[config.mk]
export PLATFORM = ihp-sg13g2
export DESIGN_NAME = counter_sequencer_rr
export DESIGN_NICKNAME = d
export VERILOG_FILES = /design/src/rtl/counter_sequencer_rr.sv
export SDC_FILE = /design/constraint.sdc
export NUM_CORES = 1
export LEC_CHECK = 0
export ABC_CLOCK_PERIOD_IN_PS = 1400
export BUFFER_PORTS_ARGS = -buffer_cell sg13g2_buf_1
export CAP_MARGIN = 40
export CORE_AREA = 20 20 83 86
export CTS_BUF_LIST = sg13g2_buf_16
export CTS_CLUSTER_DIAMETER = 120
export DETAILED_ROUTE_END_ITERATION = 6
export DIE_AREA = 0 0 103 106
export HOLD_SLACK_MARGIN = 0.15
export SYNTH_ARGS = -nofsm -noshare
export SYNTH_HDL_FRONTEND = slang
export SYNTH_SLANG_ARGS = --single-unit
export TNS_END_PERCENT = 20
[constraint.sdc]
create_clock -name CLK -period 1.4 [get_ports CLK]
set_input_delay 0.07 -clock CLK [delete_from_list [all_inputs] [get_ports CLK]]
set_output_delay 0.07 -clock CLK [all_outputs]
set_load 0.005 [all_outputs]
[src/rtl/counter_sequencer_rr.sv]
// +--------------------------------------------------------------------------+
// | counter_sequencer_rr: round-robin owner of one shared WIDTH-bit counter;  |
// | each grant runs a burst 0..limit, then pulses cout/done.                  |
// | Optional: `define COUNTER_SEQ_TICK_EN adds a tick input that gates RUN.   |
// | Rev 1.0 - initial release                                                |
// +--------------------------------------------------------------------------+
`default_nettype none

module counter_sequencer_rr #(
  parameter int N_REQ = 2,
  parameter int WIDTH = 4
) (
  input  logic                   CLK,
  input  logic                   ASYNCRESET,
`ifdef COUNTER_SEQ_TICK_EN
  input  logic                   tick,
`endif
  input  logic [N_REQ-1:0]       req,
  input  logic [N_REQ*WIDTH-1:0] limit,
  output logic [N_REQ-1:0]       grant,
  output logic                   busy,
  output logic [WIDTH-1:0]       O,
  output logic                   cout,
  output logic [N_REQ-1:0]       done
);

  localparam int IDX_W = (N_REQ > 1) ? $clog2(N_REQ) : 1;

  typedef enum logic [1:0] {
    S_IDLE = 2'd0,
    S_RUN  = 2'd1,
    S_DONE = 2'd2
  } state_t;

  state_t             state_q, state_d;
  logic [N_REQ-1:0]   grant_q, grant_d;
  logic [N_REQ-1:0]   done_q,  done_d;
  logic [WIDTH-1:0]   o_q,     o_d;
  logic [WIDTH-1:0]   lim_q,   lim_d;
  logic [IDX_W-1:0]   ptr_q,   ptr_d;
  logic [IDX_W-1:0]   owner_q, owner_d;
  logic               cout_q,  cout_d;

  logic               any_req;
  logic [IDX_W-1:0]   sel;
  logic [IDX_W-1:0]   cand_idx;
  int                 cand;
  int                 nxt;
  logic               tick_w;

`ifdef COUNTER_SEQ_TICK_EN
  assign tick_w = tick;
`else
  assign tick_w = 1'b1;
`endif

  // First requester at or after the pointer, wrapping modulo N_REQ.
  always_comb begin
    any_req  = 1'b0;
    sel      = '0;
    cand     = 0;
    cand_idx = '0;
    for (int k = 0; k < N_REQ; k++) begin
      cand = int'(ptr_q) + k;
      if (cand >= N_REQ) cand = cand - N_REQ;
      cand_idx = IDX_W'(cand);
      if (!any_req && req[cand_idx]) begin
        any_req = 1'b1;
        sel     = cand_idx;
      end
    end
    nxt = int'(sel) + 1;
    if (nxt >= N_REQ) nxt = 0;
  end

  always_comb begin
    state_d = state_q;
    grant_d = grant_q;
    o_d     = o_q;
    lim_d   = lim_q;
    ptr_d   = ptr_q;
    owner_d = owner_q;
    cout_d  = 1'b0;
    done_d  = '0;
    case (state_q)
      S_IDLE: begin
        if (any_req) begin
          state_d = S_RUN;
          grant_d = N_REQ'(1) << sel;
          o_d     = '0;
          lim_d   = limit[int'(sel)*WIDTH +: WIDTH];
          owner_d = sel;
          ptr_d   = IDX_W'(nxt);
        end
      end
      S_RUN: begin
        // A dropped request aborts on any cycle, tick or not.
        if (!req[owner_q]) begin
          state_d = S_IDLE;
          grant_d = '0;
        end else if (tick_w) begin
          if (o_q == lim_q) begin
            state_d = S_DONE;
            grant_d = '0;
            cout_d  = 1'b1;
            done_d  = N_REQ'(1) << owner_q;
          end else begin
            o_d = o_q + WIDTH'(1);
          end
        end
      end
      S_DONE: begin
        state_d = S_IDLE;
      end
      default: begin
        state_d = S_IDLE;
        grant_d = '0;
      end
    endcase
  end

  always_ff @(posedge CLK or posedge ASYNCRESET) begin
    if (ASYNCRESET) begin
      state_q <= S_IDLE;
      grant_q <= '0;
      done_q  <= '0;
      o_q     <= '0;
      lim_q   <= '0;
      ptr_q   <= '0;
      owner_q <= '0;
      cout_q  <= 1'b0;
    end else begin
      state_q <= state_d;
      grant_q <= grant_d;
      done_q  <= done_d;
      o_q     <= o_d;
      lim_q   <= lim_d;
      ptr_q   <= ptr_d;
      owner_q <= owner_d;
      cout_q  <= cout_d;
    end
  end

  assign grant = grant_q;
  assign busy  = (state_q != S_IDLE);
  assign O     = o_q;
  assign cout  = cout_q;
  assign done  = done_q;

endmodule

`default_nettype wire
* After elaboration in Yosys (flattened, before gate mapping)
Index checks and enable logic that the tools add are counted.
** Cells by class
- Shift operators :: 3
- Order comparisons :: 6
- Bitwise operators :: 1
- Add/subtract/negate cells :: 5
- Eq/ne operators :: 7
- Multiplexer cells :: 31
- Reduce and logical (&&, ||, !) cells :: 9
** Operators with widths (number)
- two-way mux 2 bit :: 9
- two-way mux 1 bit :: 16
- two-way mux 4 bit :: 3
- case mux 4 bit (2 select lines) :: 1
- variable part select 8 x 4 -> 4 bit :: 1
- < comparator 1 x 2 -> 1 bit, second input constant :: 3
- inequality test 2 bit, second input constant :: 3
- case mux 2 bit (3 select lines) :: 1
- adder 1 x 1 -> 2 bit, second input constant :: 2
- adder 4 x 1 -> 4 bit, second input constant :: 1
- == test 4 bit :: 1
- greater-or-equal comparator 2 bit, second input constant :: 2
- case mux 2 bit (2 select lines) :: 1
- AND reduction 2 bit :: 2
- AND reduction 4 bit :: 1
- nonzero test 2 bit :: 2
- << shifter 1 x 1 -> 2 bit, first input constant :: 2
- inequality test 3 bit, second input constant :: 1
- AND reduction 3 bit :: 1
- == test 2 x 1 -> 1 bit, second input constant :: 1
- == test 2 bit, second input constant :: 1
- greater-or-equal comparator 1 x 2 -> 1 bit, second input constant :: 1
- zero test 2 bit :: 1
- subtractor 1 bit, second input constant :: 2
- other kinds (3) :: 3
** Storage, ports and cells
- Logic and storage cells :: 70
- Output and inout port bits :: 10
- Bits in registers :: 17
- Bits of input ports :: 12

* Depth between registers and ports, before layout
Gate-level depths: netlist of the first run.
- Depth in word-level cells :: 11
- Gate-level depth with buffers :: 6
- Depth with buffers taken out :: 5

* Worst setup path after synthesis of the first run
No wires, ideal clock.
- Path type :: flip-flop to flip-flop
- From :: register state_q[0]
- To :: register grant_q[0] (netlist: grant[0])
- Library setup time :: 0.117 ns
- Buffers on the path :: 0
- Period minus slack after synthesis :: 1.057 ns
- Data required time :: 1.283 ns
- Arrival time :: 0.940 ns
- Setup slack :: 0.343 ns
- Stages on the path, launching flop included :: 6
- Cells stage by stage :: dfrbpq_1 -> nor2b_2 -> and2_1 -> a221oi_1 -> and2_1 -> a21o_1
** On the way
- Longest elaborated chain between the ends :: 3
- Elaborated cells on any way between the ends :: 8
- Those cells by class :: eq/ne (4); mux (1); bitwise (1); reduce/logical (2)
** Ends and longest elaborated chain
- start, declared :: RTL line 35 : state_t state_q, state_d;
- start signal, assigned :: RTL line 133 : state_q <= state_d;
- == test 2 x 1 -> 1 bit (tied with other cells) :: RTL line 85 : case (state_q)
- inequality test 3 bit (no source line) (tied with other cells)
- AND reduction 3 bit (no source line)
- end signal, assigned :: RTL line 134 : grant_q <= grant_d;
- end, declared :: RTL line 36 : logic [N_REQ-1:0] grant_q, grant_d;
Parallel ways exist; a longest one is shown, timed or not.
A chain may end at the register's enable or synchronous reset.

* Final worst setup path of the first run
- From :: input port req[1]
- To :: register o_q[2] (netlist: O[2])
** On the way
- Longest elaborated chain between the ends :: 8
- Elaborated cells on any way between the ends :: 13
- Those cells by class :: eq/ne (2); mux (8); reduce/logical (3)
** Ends and longest elaborated chain
- start, declared :: RTL line 18 : input logic [N_REQ-1:0] req,
- two-way mux 1 bit (not written as such) (2 in a row) :: RTL line 67 : if (!any_req && req[cand_idx]) begin
- two-way mux 1 bit :: RTL line 67
- zero test 1 bit :: RTL line 67
- logical AND 1 bit :: RTL line 67
- two-way mux 1 bit :: RTL line 67
- inequality test 2 bit (no source line)
- AND reduction 4 bit (no source line) (*)
- end signal, assigned :: RTL line 127 : o_q <= '0;
- end signal, assigned :: RTL line 136 : o_q <= o_d;
- end, declared :: RTL line 38 : logic [WIDTH-1:0] o_q, o_d;
Mark *: on every way between the ends. The rest lies on a longest branch, timed or not. The select of a mux whose other input is x is not followed.

==> results of run 1 <==
## where the power goes
part | switching (uW) | total, uW | internal, uW
Combinational | 235 | 491 | 256
Clock | 173 | 698 | 525
Sequential | 100 | 1010 | 906
Total | 508 | 2200 | 1690
## metal layers
layer | vias up | wire (um) | track usage, %
Metal1 | 367 | - | -
Metal2 | 332 | 1600 | 10.3
Metal3 | 4 | 1190 | 6.09
Metal4 | 0 | 10 | 0
Metal5 | - | 0 | 0
## how the worst max path moves through the flow
stage                from  slack [ns]  cells past startpoint  endpoint
2_1_floorplan  state_q[0]        0.34                      5  grant[0]
3_3_place_gp         O[0]        0.25                      5  grant[1]
3_5_place_dp         O[0]        0.21                      5  grant[1]
4_1_cts            req[1]        0.19                      6      O[2]
5_1_grt            req[1]        0.07                      6  grant[1]
6_report           req[1]        0.18                      6      O[2]
## kinds of logic (layout without fill, tap and decap cells)
kind of cell / Yosys count / after routing / synth area share [%]
XOR/XNOR: 4 / 4 / 3.75
flip-flops: 17 / 17 / 53.7
AND/OR/NAND/NOR: 28 / 28 / 15.3
multiplexers: 9 / 9 / 10.5
buffers and inverters: 10 / 42 / 3.75
AO/OA/AOI/OAI: 19 / 19 / 12.9
## sequential cells by signal (all words and copies together), names as in the netlist
| signal | cells |
|---|---|
| done | 2 |
| state_q | 2 |
| grant | 2 |
| cout | 1 |
| owner_q | 1 |
| ptr_q | 1 |
| O | 4 |
| lim_q | 4 |
## cell usage in the layout, fill, tap and decap left out, drive strengths merged
cell          n
nand2b        1
buf          30
nor2b         5
xor2          3
nand4         1
a21o          6
o21ai        10
nand3b        1
a221oi        1
nor3          1
mux2          9
and2          3
dlygate4sd3   1
inv          11
nand3         2
a21oi         2
nand2         8
nor2          6
xnor2         1
dfrbpq       17
## worst max-delay path: stages
cell,delay (ns)
dlygate4sd3_1,0.34
buf_1,0.10
inv_1,0.07
a221oi_1,0.31
and2_1,0.21
a21o_1,0.12
## cell type report
type,instances,area (um2)
Multi-Input combinational cell,60,659
Timing Repair Buffer,26,198
Inverter,8,43.5
Clock inverter,3,16.3
Sequential cell,17,833
Fill cell,215,1800
Clock buffer,5,227
## metrics by stage
| step | hold WS, ns | total power, uW | utilization [%] | instance area [um2] | cells |
|---|---|---|---|---|---|
| floorplan | 0.168 | 1350 | - | 1550 | 87 |
| global placement | 0.280 | 1490 | 45.5 | 1720 | 110 |
| detailed placement | 0.284 | 1500 | 45.5 | 1720 | 110 |
| CTS | 0.183 | 2210 | 52.4 | 1980 | 119 |
| global route | 0.205 | 2310 | 52.4 | 1980 | 119 |
| finish | 0.184 | 2200 | 52.4 | 1980 | 119 |
==> flow_summary.toml, run 1 <==
[grt]
track_usage_pct = 3.95
grt_pass1_vias = 755
grt_overflow = 0
antenna_found_initial = 0
grt_max_degree = 9
grt_pass1_wl_um = 4750

[routing]
drtAntennaViolNets = 0
dr.pass1.iters = 4
avgViaCountPerCell = 5.91
wl_per_cell_um = 23.5
drtIter0Drc = 37
post-route-drc-count = 0
wl_um = 2800
num_vias = 703

[setup_path]
cp.arrival_ns = 1.23
crit_type = "in2reg"
r2r-end = "O[2]"
rr_startpoint = "O[0]"
start_kind = "primary input"
end_kind = "flip-flop"
r2r_slack_ns = 0.21
path_max_fanout = 6
cp.required_ns = 1.41
r2r_cells = 5

[cts]
cts_tree = "built"
cts_buffers = 5
cts_resized = 0
h-tree-depth = 2
clk_latency_ns = 0.13
cts-root-buf = "buf_16"
ctsHoldBuffers = 1
post-cts-setup-buffer-count = 0
ctsLongestPathBuffers = 2
clock-sinks = 17
clk_pin_slew_ns = 0.02

[timing]
worst_slew_pin_slew_ns = 0.391
fin_skew_ns = 0.000748
setup_slack_ns = 0.184
rsz0062_at_grt = "false"
finalCritPeriodShare_pct = 86.9
slew_headroom_pct = 84.4
drv_fanout = 0
max_clock_freq_mhz = 822
report.final.setup_viol = 0
hold_violations = 0
fin_tns_setup_ns = 0
slew_viol_final = 0
min_period_ns = 1.22

[layout]
nets = 130
antennaDiodeCount = 0
syn_to_final_growth_pct = 27.5
drive_gt1_share_pct = 5.04

[placed_design]
hpwl_um = 2220
port-buffer-count = 21
place_ws_ns = 0.213
gp_congestion = 0.491

[die]
ios = 22
n_tap_cell = 0
die_w_um = 103
num_rows = 16
die_h_um = 106
coreArea_mm2 = 0.00377
initial_core_util_pct = 41.1
die-area_mm2 = 0.0109

[synth]
yosysTopAreaCell = "dfrbpq_1"
synthTopCellsByArea = "dfrbpq_1, mux2_1, o21ai_1"
synth_fp_nets = 99
synth_top_area_share_pct = 53.7
postSynthCellCount = 87
yosysSeqAreaShare_pct = 53.7
yosys-top-cells-count = "dfrbpq_1, o21ai_1, mux2_1"
yosysUniqueCellTypes = 20
ys.flop_type = "dfrbpq_1"
yosysWarnings = 1
syn-cell-area_mm2 = 0.00155
synth-seq-cells = 17
synth.most_common_cell = "dfrbpq_1"
syn-mean-instance-area_um2 = 17.8

[flow_run]
cap_violations = 0

[power_and_ir_drop]
irDropWorstVdd_mv = 8.46
leakagePower_uw = 0.125
power.density_mw_per_mm2 = 1110

[outcome]
outcome = "complete, no violations"

[worst_hold_path]
hp-class = "in2async"
Note: power is estimated with default switching activity, not from simulation.
==> run 2, diff against run 1 <==
--- a/config.mk
+++ b/config.mk
@@ -14,6 +14,7 @@
 export DETAILED_ROUTE_END_ITERATION = 6
 export DIE_AREA = 0 0 103 106
 export HOLD_SLACK_MARGIN = 0.15
+export REMOVE_ABC_BUFFERS = 1
 export SYNTH_ARGS = -nofsm -noshare
 export SYNTH_HDL_FRONTEND = slang
 export SYNTH_SLANG_ARGS = --single-unit
==> flow_summary.toml, run 2 (same netlist as run 1, synthesis figures left out) <==
[outcome]
outcome = "complete, no violations"

[grt]
grt_pass1_vias = 719
grt_max_degree = 9
grt_pass1_wl_um = 4520
antenna_found_initial = 0
grt_overflow = 0
track_usage_pct = 3.93

[layout]
final_cell_mix = "buf_1, dfrbpq_1, inv_1"
drive_gt1_share_pct = 5.04
register_area_um2 = 833
post-route-util_pct = 52.4
syn_to_final_growth_pct = 27.5
nets = 130
final_cells = 119
final_common_cell = "buf_1"
multiInputGateArea_um2 = 659
num-fill-cells = 220
antennaDiodeCount = 0

[placed_design]
port-buffer-count = 21
hpwl_um = 2150
placed_cells = 110
gp_congestion = 0.488

[worst_hold_path]
hold_depth = 3
hold_start = "req[0]"
holdPathEnd = "done[0]"
hp-class = "in2reg"

[die]
num_rows = 16
initial_core_util_pct = 41.1
die_h_um = 106
n_tap_cell = 0
ios = 22
coreArea_mm2 = 0.00377
die-area_mm2 = 0.0109
die_w_um = 103

[power_and_ir_drop]
irDropWorstVdd_mv = 6.17
leakagePower_uw = 0.125
power.density_mw_per_mm2 = 1110
p_total_uw = 2190

[routing]
wl_per_cell_um = 23.6
wl_um = 2810
wl_metal3_um = 1210
dr.pass1.iters = 4
drtAntennaViolNets = 0
avgViaCountPerCell = 6.05
post-route-drc-count = 0
num_vias = 720
drtIter0Drc = 61
metal2_length_um = 1520
route.metal4.wl_um = 68

[setup_path]
cp.required_ns = 1.41
start_kind = "primary input"
path_max_fanout = 6
r2r_cells = 5
crit_type = "in2reg"
cp.arrival_ns = 1.22
rr_startpoint = "O[0]"
r2r_slack_ns = 0.20
r2r-end = "O[2]"
end_kind = "flip-flop"

[timing]
min_period_ns = 1.21
report.final.setup_viol = 0
finalCritPeriodShare_pct = 86.2
slew_viol_final = 0
hold_violations = 0
drv_fanout = 0
max_clock_freq_mhz = 829
fin_tns_setup_ns = 0
worst_slew_pin_slew_ns = 0.411
fin_skew_ns = 0.000653
rsz0062_at_grt = "false"
slew_headroom_pct = 83.6

[cts]
post-cts-setup-buffer-count = 0
clk_latency_ns = 0.13
cts_buffers = 5
clock-sinks = 17
h-tree-depth = 2
ctsLongestPathBuffers = 2
clk_pin_slew_ns = 0.02
cts_tree = "built"
cts-root-buf = "buf_16"

[flow_run]
cap_violations = 0
-- run 2: cell counts in the layout (fill, tap and decap cells not counted) --
No cell type changed its count.
-- run 2: layer usage --
layer | track usage, % | share of wire [%]
Metal2 | 10.3 | 54
Metal3 | 6.09 | 43
Metal4 | 0 | 2.4
Metal5 | 0 | 0.39
-- run 2: how the worst max path moves through the flow --
stage                          start  slack, ns  depth (start not counted)  endpoint
after floorplan           state_q[0]       0.34                          5  grant[0]
after global placement          O[0]       0.26                          5  grant[0]
after detailed placement        O[0]       0.21                          5      O[3]
after CTS                     req[1]       0.20                          6      O[2]
after global routing            O[0]       0.08                          5      O[3]
final                         req[1]       0.19                          6      O[2]
-- run 2: repair_timing --
| item | CTS | global route |
|---|---|---|
| hold endpoints to repair | 1 | 0 |
| hold buffers | 1 | 0 |
| resized for setup | 0 | 0 |
-- run 2: report_power, final --
group	internal, uW	total (uW)	switching [uW]
sequential	907	1010	102
combinational	257	493	236
clock	525	690	165
-- run 2: critical path, cell delays in order --
cell and delay [ns]:
dlygate4sd3_1 0.34, buf_1 0.11, inv_1 0.06, a221oi_1 0.31, and2_1 0.21, a21o_1 0.12
-- run 2: cell type report --
class                      count  share of cell area [%]
multi-input combinational     60                    33.3
clock buffer                   5                    11.5
timing repair buffer          26                    10.0
inverter                       8                    2.20
sequential                    17                    42.1
clock inverter                 3                   0.826
-- run 2: metrics by stage --
stage                     instance area, um2  setup WS [ns]  hold WS, ns
after floorplan                         1530          0.343        0.168
after global placement                  1720          0.257        0.275
after detailed placement                1720          0.211        0.286
after CTS                               1980          0.197        0.188
after global routing                    1980         0.0779        0.204
final                                   1980          0.193        0.187
==> run 3, diff against run 2 <==
--- a/config.mk
+++ b/config.mk
@@ -14,6 +14,7 @@
 export DETAILED_ROUTE_END_ITERATION = 6
 export DIE_AREA = 0 0 103 106
 export HOLD_SLACK_MARGIN = 0.15
+export PLACE_DENSITY = 0.72
 export REMOVE_ABC_BUFFERS = 1
 export SYNTH_ARGS = -nofsm -noshare
 export SYNTH_HDL_FRONTEND = slang
==> flow_summary.toml, run 3 (same netlist as run 1, synthesis figures left out) <==
[routing]
wl_um = 2870
dr.pass1.iters = 4
drtAntennaViolNets = 0
post-route-drc-count = 0
avgViaCountPerCell = 5.91
wl_per_cell_um = 24.1
drtIter0Drc = 35
num_vias = 703

[cts]
clk_pin_slew_ns = 0.02
clock-sinks = 17
h-tree-depth = 2
clk_latency_ns = 0.13
cts_tree = "built"
cts-root-buf = "buf_16"
cts_buffers = 5
cts_resized = 0
ctsLongestPathBuffers = 2

[timing]
slew_headroom_pct = 85.3
finalCritPeriodShare_pct = 88.5
rsz0062_at_grt = "false"
slew_viol_final = 0
max_clock_freq_mhz = 807
min_period_ns = 1.24
report.final.setup_viol = 0
fin_skew_ns = 0.000480
hold_violations = 0
worst_slew_pin_slew_ns = 0.369
fin_tns_setup_ns = 0
drv_fanout = 0

[power_and_ir_drop]
power.density_mw_per_mm2 = 1110
pwr-share-seq_pct = 45.9
power_frac_comb_pct = 22.5
p_int_uw = 1690
leakagePower_uw = 0.127
sw_frac_of_total_pct = 23.2
p_sw_uw = 511
clkPwrFrac_pct = 31.7
irDropWorstVdd_mv = 7.00

[setup_path]
path_delay_family = "buffers and inverters"
start_kind = "primary input"
crit_type = "in2reg"
crit_chain = "dlygate4sd3_1, buf_1, inv_1, a221oi_1, and2_1, a21o_1"
cp.arrival_ns = 1.25
path_max_fanout = 6
critical-path-slowest-cell = "dlygate4sd3_1"
end_kind = "flip-flop"
r2r_slack_ns = 0.17
cp.required_ns = 1.41
slowest_delay_ns = 0.34
crit_buf_inv = 3

[layout]
final_cell_mix = "buf_1, dfrbpq_1, inv_1"
nets = 130
final_cells = 119
antennaDiodeCount = 0
postLayoutCellArea_mm2 = 0.00198
drive_gt1_share_pct = 5.04
syn_to_final_growth_pct = 27.5
final_common_cell = "buf_1"

[placed_design]
gp_congestion = 0.496
placed_cells = 110
port-buffer-count = 21
dpl_cell_area_mm2 = 0.00172
hpwl_um = 2260

[grt]
grt_max_degree = 9
grt_overflow = 0
track_usage_pct = 3.98
grt_pass1_wl_um = 4590
grt_pass1_vias = 697
antenna_found_initial = 0

[die]
num_rows = 16
n_tap_cell = 0
die_w_um = 103
die-area_mm2 = 0.0109
coreArea_mm2 = 0.00377
ios = 22
initial_core_util_pct = 41.1
die_h_um = 106

[worst_hold_path]
hp-class = "in2async"

[flow_run]
cap_violations = 0

[outcome]
outcome = "complete, no violations"
## run 3: cell counts in the layout (fill, tap and decap cells not counted)
No cell type changed its count.
## run 3: layout make-up
cell class	instances	area [um2]
fillers	212	1800
flip-flops and latches	17	833
multi-input cells	60	659
clock buffers	5	227
repair buffers	26	198
inverters	8	43.5
clock inverters	3	16.3
## run 3: power by group through the flow
stage	Clock (uW)	Combinational, uW	Sequential (uW)
final	696	494	1010
after floorplan	0	351	994
after global placement	0	479	1010
after detailed placement	0	488	1020
after CTS	703	499	1010
after global routing	724	553	1030
## run 3: final timing paths
kind / from / endpoint / depth (start not counted)
max in group asynchronous: ASYNCRESET / grant[1] / 3
max: req[1] / grant[1] / 6
min: ASYNCRESET / O[0] / 2
min in group CLK: req[0] / done[0] / 3
min reg2reg: ptr_q / ptr_q / 1
max reg2reg: state_q[0] / grant[1] / 5
## run 3: per-stage QoR
stage	power (uW)	setup slack [ns]	hold WS [ns]	util, %
2_1_floorplan	1350	0.343	0.168	-
3_3_place_gp	1490	0.259	0.281	45.5
5_1_grt	2310	0.108	0.171	52.4
4_1_cts	2210	0.179	0.160	52.4
3_5_place_dp	1510	0.200	0.283	45.5
6_report	2200	0.161	0.159	52.4
## run 3: worst reg2reg max path, stage delays in order (launching register included)
cell	delay (ns)
dfrbpq_1	0.19
buf_1	0.13
a21o_1	0.14
a221oi_1	0.32
and2_1	0.21
a21o_1	0.13
## run 3: timing repair
action,4_1_cts,5_1_grt
setup buffers,0,0
hold endpoints to repair,1,0
hold buffers,1,0
## run 3: per-layer routing
metal,wire [um],vias to the layer above,GRT usage [%]
Metal5,0,-,0
Metal4,75,0,0
Metal3,1080,22,5.40
Metal2,1710,312,11.4
Metal1,-,369,-
